$ cat src/rtl/debounce_multi.sv
// Multi-channel debouncer: 2-FF synchroniser, stability counter on a slow
// sample tick, registered level plus one-cycle rise/fall pulses per channel.
module debounce_multi #(
    parameter int                  CHANNELS   = 4,
    parameter int                  STABLE_CNT = 4,
    parameter logic [CHANNELS-1:0] INVERT     = {CHANNELS{1'b0}},
    parameter int                  CNT_W      = $clog2(STABLE_CNT)
) (
    input  logic                Clk,
    input  logic                reset_n,
    input  logic                tick_en,
    input  logic [CHANNELS-1:0] in_raw,
    output logic [CHANNELS-1:0] level,
    output logic [CHANNELS-1:0] rise,
    output logic [CHANNELS-1:0] fall,
    output logic                any_change
);

    localparam logic [CNT_W-1:0] LP_CNT_MAX = CNT_W'(STABLE_CNT - 1);

    logic [CHANNELS-1:0]            w_norm;
    logic [CHANNELS-1:0]            r_sync1;
    logic [CHANNELS-1:0]            r_sync2;
    logic [CHANNELS-1:0]            r_level;
    logic [CHANNELS-1:0]            r_rise;
    logic [CHANNELS-1:0]            r_fall;
    logic [CHANNELS-1:0][CNT_W-1:0] r_cnt;

    logic [CHANNELS-1:0]            w_mismatch;
    logic [CHANNELS-1:0]            w_commit;
    logic [CHANNELS-1:0][CNT_W-1:0] w_cnt_nxt;

    assign w_norm = in_raw ^ INVERT;

    always_ff @(posedge Clk or negedge reset_n) begin
        if (!reset_n) begin
            r_sync1 <= '0;
            r_sync2 <= '0;
        end else begin
            r_sync1 <= w_norm;
            r_sync2 <= r_sync1;
        end
    end

    // A channel's count only survives while the synced input disagrees
    // with the accepted level, so any glitch shorter than the window is lost.
    always_comb begin
        w_mismatch = r_sync2 ^ r_level;
        w_commit   = '0;
        w_cnt_nxt  = r_cnt;
        for (int i = 0; i < CHANNELS; i++) begin
            if (!w_mismatch[i]) begin
                w_cnt_nxt[i] = '0;
            end else if (tick_en) begin
                if (r_cnt[i] == LP_CNT_MAX) begin
                    w_commit[i]  = 1'b1;
                    w_cnt_nxt[i] = '0;
                end else begin
                    w_cnt_nxt[i] = r_cnt[i] + CNT_W'(1);
                end
            end
        end
    end

    always_ff @(posedge Clk or negedge reset_n) begin
        if (!reset_n) begin
            r_cnt   <= '0;
            r_level <= '0;
            r_rise  <= '0;
            r_fall  <= '0;
        end else begin
            r_cnt   <= w_cnt_nxt;
            r_level <= r_level ^ w_commit;
            r_rise  <= w_commit & r_sync2;
            r_fall  <= w_commit & ~r_sync2;
        end
    end

    assign level      = r_level;
    assign rise       = r_rise;
    assign fall       = r_fall;
    assign any_change = |(r_rise | r_fall);

endmodule

$ cat config.mk
export PLATFORM = ihp-sg13g2
export DESIGN_NAME = debounce_multi
export DESIGN_NICKNAME = d
export VERILOG_FILES = /design/src/rtl/debounce_multi.sv
export SDC_FILE = /design/constraint.sdc
export NUM_CORES = 1
export LEC_CHECK = 0
export BUFFER_PORTS_ARGS = -buffer_cell sg13g2_buf_2
export CORE_AREA = 18 18 81 84
export DETAILED_ROUTE_END_ITERATION = 10
export DIE_AREA = 0 0 99 102
export GPL_TIMING_DRIVEN = 1
export HOLD_SLACK_MARGIN = 0.08
export PLACE_DENSITY = 0.74
export SYNTH_ARGS = -nofsm -noshare
export SYNTH_HDL_FRONTEND = slang
export SYNTH_SLANG_ARGS = --single-unit
$ cat constraint.sdc
create_clock -name Clk -period 1.45 [get_ports Clk]
set_clock_uncertainty 0.15 [all_clocks]
set_input_delay 0.145 -clock Clk [delete_from_list [all_inputs] [get_ports Clk]]
set_output_delay 0.145 -clock Clk [all_outputs]
set_load 0.02 [all_outputs]
### After elaboration in Yosys (flattened, before gate mapping)

Index checks and enable logic that the tools add are counted.

* bits of input ports: 7
* bits in registers: 28
* output and inout port bits: 13
* word-level logic and storage cells: 52

* add/sub/neg operators: 4
* bitwise gates (word level): 6
* eq/ne operators: 8
* mux-type cells: 24
* reduce and logical (&&, ||, !) cells: 1

Operators by type and width (count)
* 2-bit two-way mux: 12
* 1-bit two-way mux: 12
* 2-bit by 1-bit adder with 2-bit output, second input constant: 4
* 4-bit AND: 2
* 2-bit == test, second input constant: 4
* 2-bit inequality test, second input constant: 4
* 4-bit XOR: 2
* 4-bit NOT: 1
* 4-bit OR: 1
* 4-bit OR reduction: 1

### Longest topological paths before layout

Gate-level depths: netlist (run 1).

* depth after elaboration: 5
* mapped depth: 4
* mapped depth without buffers: 3

### Worst setup path before layout (run 1)

OpenSTA, ideal clock, no wires.

* kind: reg2out
* from: register r_rise[2] (netlist: rise[2])
* to: output any_change
* stages on the path, launching flop included: 3
* buffers on the path: 0
* path slack: 0.638 ns
* arrival time: 0.517 ns
* data required time: 1.155 ns
* cell sequence: dfrbpq_1 nor4_1 nand2_1

* cells in the longest elaborated chain, start to end: 2

Ends and longest elaborated chain
* start: declaration: line 25 `logic [CHANNELS-1:0] r_rise;`
* start signal: assignment: line 74 `r_rise <= w_commit & r_sync2;`
* 4-bit OR: line 82 `assign any_change = |(r_rise | r_fall);`
* 4-bit OR reduction: line 82
* end: declaration: line 16 `output logic any_change`

No other way between the ends.

### Worst setup path in the final report (run 1)

* from: input tick_en
* to: register r_level[2] (netlist: level[2])

* cells in the longest elaborated chain, start to end: 3

Ends and longest elaborated chain
* start: declaration: line 11 `input logic tick_en,`
* 1-bit two-way mux: line 54 `end else if (tick_en) begin`
* 1-bit two-way mux: line 52 `if (!w_mismatch[i]) begin`
* 4-bit XOR: line 73 `r_level <= r_level ^ w_commit;`
* end signal: assignment: line 73
* end: declaration: line 24 `logic [CHANNELS-1:0] r_level;`

No other way between the ends.
A chain may end at the register's enable or synchronous reset.

==> results of run 1 <==
[stage by stage]
step / hold slack (ns) / util
floorplan: 0.0272 / -
global placement: 0.0340 / 0.523
detailed placement: 0.0342 / 0.523
CTS: 0.138 / 0.575
global route: 0.152 / 0.575
finish: 0.136 / 0.575
[cell families (layout without fill, tap and decap cells)]
logic type | after synthesis | in the layout
compound gates | 4 | 4
xor+xnor | 12 | 12
buf+inv | 9 | 48
flops | 28 | 28
simple gates | 31 | 31
[how the worst max path moves through the flow]
stage          cells after the start  slack, ns          to
2_1_floorplan                      2       0.64  any_change
3_3_place_gp                       4       0.48    level[2]
3_5_place_dp                       4       0.45     fall[3]
4_1_cts                            5       0.31    level[2]
5_1_grt                            5       0.23    level[2]
6_report                           5       0.28    level[2]
[critical path: stages]
cell and delay (ns):
dlygate4sd3_1 0.34, buf_2 0.09, buf_1 0.18, nand3_1 0.19, o21ai_1 0.14
[state kept, by name (all words and copies together) (netlist names)]
register and flops:
fall 4, r_sync1 4, level 4, r_cnt 8, rise 4, r_sync2 4
[layout by cell type (no fill, tap or decap)]
master,synthesis,routed
dfrbpq_1,28,28
dlygate4sd3_1,0,10
xor2_1,4,4
nor3_1,8,8
nor2_1,8,8
buf_1,0,6
inv_1,8,8
nor4_1,2,2
nand3_1,4,4
xnor2_1,8,8
buf_2,0,24
o21ai_1,4,4
nand2_1,9,9
[synth_stat cells]
library cell,n,area share
buf_16,1,0.024
dfrbpq_1,28,0.71
inv_1,8,0.023
nand2_1,9,0.034
nand3_1,4,0.019
nor2_1,8,0.030
nor3_1,8,0.038
nor4_1,2,0.011
o21ai_1,4,0.019
xnor2_1,8,0.060
xor2_1,4,0.030
[per-layer routing]
| metal | GRT usage | vias to the layer above | share of wire |
|---|---|---|---|
| Metal5 | 0 | - | 0 |
| Metal4 | 0 | 0 | 0.0012 |
| Metal2 | 0.104 | 279 | 0.54 |
| Metal3 | 0.0632 | 2 | 0.46 |
| Metal1 | - | 372 | - |
[power by group through the flow]
| stage | combinational (W) | sequential [W] | clock, W |
|---|---|---|---|
| after detailed placement | 0.000265 | 0.00135 | 0 |
| after global routing | 0.000319 | 0.00134 | 0.000240 |
| after CTS | 0.000285 | 0.00132 | 0.000217 |
| after global placement | 0.000251 | 0.00134 | 0 |
| after floorplan | 0.000151 | 0.00136 | 0 |
| final | 0.000281 | 0.00133 | 0.000207 |
[final cells by class]
type | count | area share
Clock buffer | 5 | 0.0197
Inverter | 8 | 0.0189
Multi-Input combinational cell | 47 | 0.202
Sequential cell | 28 | 0.595
Timing Repair Buffer | 35 | 0.165
[repair_timing]
item	in CTS	in global routing
hold endpoints to repair	16	0
hold buffers	10	0
endpoints found under the setup margin	0	0
==> results by group, run 1 <==
Status
  • Outcome: finished clean

Route
  • 1st-pass router iterations: 4
  • Final WL: 2550 um
  • DR vias/cell: 5.31
  • Drt wl/cell: 20.8 um
  • First-iteration detailed-routing DRC count: 40
  • DR vias: 653
  • Metal2 WL: 1390 um
  • DR WL Metal3: 1160 um
  • Routed Antenna Nets: 0
  • Metal4 WL: 3 um
  • Post-route DRC: 0

Final layout
  • Multi-input gate area: 464 um^2
  • Syn-to-layout area delta: 19.7%
  • Cell Count, Final, Fillers Out: 123
  • Design area: 2300 um^2
  • Area taken by flip-flops and latches: 1370 um^2
  • Nets: 132
  • Ant diodes: 0
  • Fill count: 215
  • Share of cells above drive strength 1: 0.195

Timing
  • Worst-margin pin slew: 0.208 ns
  • Max-fanout violation count: 0
  • Normalized max-slew margin: 0.917
  • Fin. Hold Viols: 0
  • Final setup fails: 0
  • RSZ-0062 raised after global routing: false
  • Fin crit share: 0.807
  • Max Slew Vio Count: 0
  • FMAX: 855 MHz
  • Fin crit period: 1.17 ns
  • Final setup TNS: 0 ns
  • Final worst slack: 0.280 ns

Critical path
  • Crit Path Class: input pin to flip-flop
  • Crit path launch: tick_en
  • Reg-to-reg endpoint: r_sync2[2]
  • Worst Path Max Fanout: 8
  • Startpoint types: input pin
  • R2R cell count: 1
  • Worst Setup End Kind: flip-flop
  • R2r setup slk: 0.64 ns
  • Worst Path Required: 1.37 ns
  • R2r startpoint: r_sync1[2]
  • Critical path arrival: 1.09 ns

Run
  • # Max-Cap Violations: 0

Placement
  • Placed wire-length estimate: 1950 um
  • Dpl cell area: 2100 um^2
  • # port buffers: 19
  • DP Cell Count: 108
  • Dpl ws: 0.455 ns
  • Placer Congestion: 0.477

Global routing
  • Global-route wire length before repair: 4290 um
  • Largest net degree at the start of global routing: 9
  • Vias in the first global route: 707
  • Gr usage total: 0.0408
  • Initial antenna violation count: 0
  • Gr ovfl total: 0

Clock network
  • CTS root buffer: buf_2
  • CTS tree: built
  • Post-CTS sizing: 0
  • Num CTS Buffers: 5
  • Max clock buf depth: 2
  • CTS clk-pin slew, worst paths: 0.07 ns
  • CTS sink count: 28
  • Setup Fix Bufs, Post-CTS: 0
  • Max H-tree Level: 2
  • Worst-Skew Late Latency: 0.20 ns

Power
  • Power density over cell area: 787 nW/um^2
  • Worst IR Drop VDD: 0.00366 V
  • Seq pwr share: 0.731
  • Part of the power in combinational logic: 0.155
  • Pwr Total: 0.00181 W
  • Clock power frac: 0.114
  • Cell-internal power: 0.00144 W
  • Switching share of power: 0.203
  • Static leakage: 119 nW
  • Sw Pwr: 0.000368 W

Worst hold path
  • Worst hold stages: 1
  • Worst hold endpoint: fall[0]
  • Worst hold path type: flip-flop to flip-flop
  • Min-delay src: r_sync2[0]

Yosys
  • Synthesized instance count: 84
  • Largest family of logic cells by synthesized area: simple AND/OR/NAND/NOR gates
  • Post-synthesis mux area share: 0
  • Simple-gate area share of the yosys netlist: 0.132
  • Syn. warnings: 1
  • Avg Cell Area, Syn: 22.9 um^2
  • XOR/XNOR Fraction of Synth Area: 0.0905
  • Synth unique cells: 11
  • Synthesized net count: 91
  • Complex-gate fraction of the synthesized area: 0.0189
  • Syn Std Cell Area: 1930 um^2
  • Synthesized flop and latch total: 28
  • Post-synthesis sequential area ratio: 0.713

Die
  • Tapcells: 0
  • Die Span Y: 102 um
  • Starting Density: 0.480
  • Die Wd: 99 um
  • Total core area: 4010 um^2
  • Site Rows: 17
  • Die footprint: 10100 um^2
  • Ports: 20
Note: power is estimated with default switching activity, not from simulation.
==> inputs of run 2 (changes only) <==
Settings changed: CORE_AREA 18 18 81 84 to unset, CORE_UTILIZATION set to 48, DIE_AREA 0 0 99 102 to unset, PLACE_DENSITY 0.74 to 0.76.
Clock period 1.45 ns to 0.97 ns, I/O delays scaled along.
==> run 2 against run 1 <==
Against the previous run: the flow now finishes with violations (negative hold slack, negative setup slack); hold slack lost 0.19 ns; total power grew 49%; largest cell class unchanged; sequential share of layout area shrank 0.48 points; final cell count is the same.
==> results by group, run 2 (synthesized netlist as in run 1, its figures left out) <==
Clock network
  • Num CTS Buffers: 5
  • Hold-fix buffers, CTS: 9
  • CTS tree: built
  • CTS clk-pin slew, worst paths: 0.08 ns
  • Max clock buf depth: 2
  • Max H-tree Level: 2
  • Worst-Skew Late Latency: 0.21 ns
  • CTS root buffer: buf_2
  • CTS sink count: 28

Final layout
  • Fill count: 192
  • Syn-to-layout area delta: 21.3%
  • Largest register FFs: 8
  • Share of cells above drive strength 1: 0.268
  • Final Util: 0.614
  • Nets: 132
  • Biggest register: r_cnt
  • Ant diodes: 0
  • Commonest non-fill, non-tap cell in the layout: buf_2
  • Most frequent cells in the layout: 26 x buf_2, 24 x dfrbpq_1, 9 x nand2_1, 9 x dlygate4sd3_1

Critical path
  • Worst Path Required: 0.72 ns
  • Reg-to-reg endpoint: r_sync2[3]
  • Worst Setup End Kind: output port
  • Critical path arrival: 0.73 ns
  • R2r setup slk: 0.15 ns
  • Crit path to: any_change
  • Critical path's top delay family: simple AND/OR/NAND/NOR gates
  • R2r startpoint: r_sync1[3]
  • Crit path cell chain: nor4_2 -> nand2_1 -> buf_2
  • Worst path max stage delay: 0.21 ns
  • Buffer and inverter count on the worst path: 1
  • Crit path launch: rise[1]
  • Startpoint types: flip-flop
  • R2R cell count: 1
  • Crit Path Class: flip-flop to output port
  • Worst Path Max Fanout: 2
  • CP max-delay cell: dfrbpq_2
  • CP Depth: 3

Run
  • # Max-Cap Violations: 0

Placement
  • # port buffers: 19
  • Placed wire-length estimate: 1840 um
  • Dpl ws: 0.136 ns
  • Placer Congestion: 0.470

Die
  • Die Wd: 98.3 um
  • Total core area: 3800 um^2
  • Ports: 20
  • Site Rows: 16
  • Die footprint: 9670 um^2
  • Tapcells: 0
  • Starting Density: 0.506
  • Die Span Y: 98.3 um

Global routing
  • Vias in the first global route: 725
  • Gr ovfl total: 0
  • Global-route wire length before repair: 4190 um
  • Initial antenna violation count: 0
  • Largest net degree at the start of global routing: 9
  • Gr usage total: 0.0425

Timing
  • Final worst slack: -0.00712 ns
  • Fin crit period: 0.977 ns
  • Worst-margin pin slew: 0.151 ns
  • RSZ-0062 raised after global routing: true
  • FMAX: 1020 MHz
  • Normalized max-slew margin: 0.940
  • Fin crit share: 1.01
  • Final setup fails: 1
  • Fin. Hold Viols: 6
  • Hold_ws: -0.0551 ns
  • Max Slew Vio Count: 0
  • Max-fanout violation count: 0

Route
  • DR vias/cell: 5.42
  • Post-route DRC: 0
  • DR vias: 667
  • Routed Antenna Nets: 0
  • Metal4 WL: 6 um
  • DR WL Metal3: 1160 um
  • Final WL: 2550 um
  • First-iteration detailed-routing DRC count: 40
  • Metal2 WL: 1390 um
  • 1st-pass router iterations: 3
  • DR top layer: Metal4
  • Drt wl/cell: 20.8 um

Worst hold path
  • Worst hold path type: input pin to flip-flop

Power
  • Static leakage: 106 nW
  • Power density over cell area: 1160 nW/um^2
  • Worst IR Drop VDD: 0.00569 V
  • Pwr Total: 0.00270 W

Status
  • Failing checks: negative hold slack, negative setup slack
  • Outcome: finished, violations left
==> run 2: what timing repair did <==
action,in CTS,in global routing
setup endpoints to repair,1,1
gates resized for setup,3,3
setup buffers,1,0
pin swaps,1,1
hold endpoints to repair,26,14
==> run 2: routing by layer <==
metal / vias up / GRT usage
Metal5: - / 0
Metal1: 371 / -
Metal2: 292 / 0.110
Metal4: 0 / 0
Metal3: 4 / 0.0654
==> run 2: metrics by stage <==
| step | setup TNS, ns | instance area [um^2] | cells |
|---|---|---|---|
| after floorplan | 0 | 1930 | 84 |
| after global placement | 0 | 2110 | 108 |
| after detailed placement | 0 | 2110 | 108 |
| after CTS | 0 | 2330 | 123 |
| after global routing | -0.0651 | 2340 | 123 |
| final | -0.00712 | 2340 | 123 |
==> run 2: worst min-delay path: stages <==
cell and delay (ns):
buf_2 0.08, xnor2_1 0.08, nor2_1 0.03
==> run 2: cell type report <==
| cell class | count | area, um^2 | area share |
|---|---|---|---|
| flip-flops and latches | 28 | 1380 | 0.591 |
| multi-input cells | 47 | 486 | 0.208 |
| repair buffers | 35 | 381 | 0.163 |
| clock buffers | 5 | 45.4 | 0.0194 |
| inverters | 8 | 43.5 | 0.0186 |
==> run 2: power breakdown <==
part           internal (W)  switching, W
logic              0.000203      0.000199
clock network      0.000104      0.000210
registers           0.00185      0.000127
total               0.00216      0.000536
==> run 2: worst min path at each step <==
stage | startpoint | end | slack [ns] | cells after the start
2_1_floorplan | in_raw[0] | r_sync1[0] | -0.02 | 0
3_3_place_gp | r_sync1[0] | r_sync2[0] | 0.04 | 0
3_5_place_dp | r_sync1[1] | r_sync2[1] | 0.04 | 0
4_1_cts | tick_en | r_cnt[6] | -0.06 | 3
5_1_grt | tick_en | r_cnt[6] | -0.06 | 3
6_report | tick_en | r_cnt[6] | -0.06 | 3
==> inputs of run 3 (changes only) <==
Settings changed: CORE_UTILIZATION 48 to 50, CTS_BUF_LIST set to sg13g2_buf_2, PLACE_DENSITY 0.76 to 0.78.
==> run 3 against run 2 <==
Against the previous run: the flow still finishes with violations (negative hold slack, negative setup slack); hold slack better by 0.022 ns; count of clock-buffer cells in the layout is the same; clock power is 2% lower; flip-flop and latch count unchanged; design area is essentially flat; utilization grew 1.5 points; final cell count unchanged; sequential power hardly changed; total power increased by 0.50%; non-clock buffer count unchanged; critical endpoint unchanged; largest power group unchanged; highest routed layer unchanged.
==> results by group, run 3 (synthesized netlist as in run 1, its figures left out) <==
Timing
  • FMAX: 1020 MHz
  • Final setup TNS: -0.00854 ns
  • Final worst slack: -0.00854 ns
  • Fin crit period: 0.979 ns
  • Max Slew Vio Count: 0
  • Max-fanout violation count: 0
  • RSZ-0062 raised after global routing: true
  • Fin. Hold Viols: 3
  • Fin crit share: 1.01
  • Hold_ws: -0.0333 ns
  • Final setup fails: 1
  • Normalized max-slew margin: 0.934
  • Worst-margin pin slew: 0.166 ns

Clock network
  • CTS clk-pin slew, worst paths: 0.07 ns
  • Num CTS Buffers: 5
  • Max clock buf depth: 2
  • Worst-Skew Late Latency: 0.20 ns
  • CTS root buffer: buf_2
  • Max H-tree Level: 2
  • Hold-fix buffers, CTS: 9
  • CTS sink count: 28
  • CTS tree: built

Global routing
  • Gr usage total: 0.0452
  • Global-route wire length before repair: 4430 um
  • Vias in the first global route: 715
  • Largest net degree at the start of global routing: 9
  • Initial antenna violation count: 0
  • Gr ovfl total: 0

Final layout
  • Nets: 132
  • Commonest non-fill, non-tap cell in the layout: buf_2
  • Syn-to-layout area delta: 21.4%
  • Ant diodes: 0
  • Fill count: 179
  • Multi-input gate area: 486 um^2
  • Design area: 2340 um^2
  • Area taken by flip-flops and latches: 1380 um^2
  • Biggest register: r_cnt
  • Largest register FFs: 8
  • Cell Count, Final, Fillers Out: 123
  • Most frequent cells in the layout: 26 x buf_2, 23 x dfrbpq_1, 9 x nand2_1, 9 x dlygate4sd3_1
  • Share of cells above drive strength 1: 0.276

Placement
  • DP Cell Count: 108
  • Placer Congestion: 0.475
  • Dpl cell area: 2110 um^2
  • # port buffers: 19
  • Placed wire-length estimate: 1950 um

Status
  • Outcome: finished, violations left
  • Failing checks: negative hold slack, negative setup slack

Die
  • Die Span Y: 97.1 um
  • Starting Density: 0.518
  • Total core area: 3720 um^2
  • Ports: 20
  • Site Rows: 16
  • Die Wd: 97.1 um
  • Tapcells: 0
  • Die footprint: 9420 um^2

Power
  • Worst IR Drop VDD: 0.00628 V
  • Static leakage: 102 nW
  • Power density over cell area: 1160 nW/um^2
  • Pwr Total: 0.00271 W

Route
  • Final WL: 2600 um
  • Routed Antenna Nets: 0
  • DR WL Metal3: 1160 um
  • Metal4 WL: 18 um
  • DR vias: 649
  • Drt wl/cell: 21.1 um
  • Metal2 WL: 1420 um
  • DR vias/cell: 5.28
  • First-iteration detailed-routing DRC count: 51
  • 1st-pass router iterations: 3
  • Post-route DRC: 0

Critical path
  • Worst Path Required: 0.72 ns
  • Startpoint types: flip-flop
  • Crit path cell chain: nor4_2 -> nand2_1 -> buf_2
  • Worst Setup End Kind: output port
  • Buffer and inverter count on the worst path: 1
  • Critical path arrival: 0.73 ns
  • Crit path launch: fall[1]
  • Worst path max stage delay: 0.21 ns
  • CP max-delay cell: dfrbpq_2
  • Crit Path Class: flip-flop to output port
  • Worst Path Max Fanout: 2
  • Critical path's top delay family: simple AND/OR/NAND/NOR gates
  • R2r startpoint: r_cnt[4]

Run
  • # Max-Cap Violations: 0

Worst hold path
  • Min-delay src: tick_en
  • Worst hold path type: input pin to flip-flop
-- run 3: changes by cell type in the layout (fill, tap and decap cells not counted) --
cell | before | now
dfrbpq_1 | 24 | 23
dfrbpq_2 | 4 | 5
-- run 3: cell type report --
cell class | instances | area share
Inverter | 8 | 0.0186
Multi-Input combinational cell | 47 | 0.208
Clock buffer | 5 | 0.0194
Timing Repair Buffer | 35 | 0.163
Sequential cell | 28 | 0.591
-- run 3: where the power goes --
part / switching, W / internal (W)
logic: 0.000211 / 0.000203
clock network: 0.000204 / 0.000104
registers: 0.000134 / 0.00186
total: 0.000549 / 0.00216
-- run 3: worst reg2reg max path: stages, from the launching register on --
cell and delay [ns]:
dfrbpq_1 0.22, nand3_1 0.18, nor3_1 0.13
-- run 3: worst paths after layout --
path                                   end  slack, ns  cells past startpoint
worst max-delay path            any_change     -0.009                      3
worst min-delay path              r_cnt[2]      -0.03                      3
worst max register to register     rise[2]       0.16                      2
worst min register to register     fall[0]       0.14                      1
max in group asynchronous         r_cnt[0]       0.13                      3
min in group asynchronous       r_sync2[2]       0.33                      2
-- run 3: per-stage QoR --
stage / util / setup slack [ns]
after floorplan: - / 0.206
after global placement: 0.567 / 0.144
after detailed placement: 0.567 / 0.0878
after CTS: 0.625 / 0.00434
after global routing: 0.629 / -0.0899
final: 0.629 / -0.00854
-- run 3: what timing repair did --
action                     4_1_cts  5_1_grt
setup buffers                    0        1
pin swaps                        0        2
hold endpoints to repair        21        9
setup endpoints to repair        1        1
gates resized for setup          3        4
-- run 3: metal layers --
| layer | track usage | part of all wire | vias up |
|---|---|---|---|
| Metal1 | - | - | 371 |
| Metal2 | 0.113 | 0.55 | 272 |
| Metal3 | 0.0730 | 0.45 | 6 |
| Metal4 | 0 | 0.0069 | 0 |
| Metal5 | 0 | 0 | - |
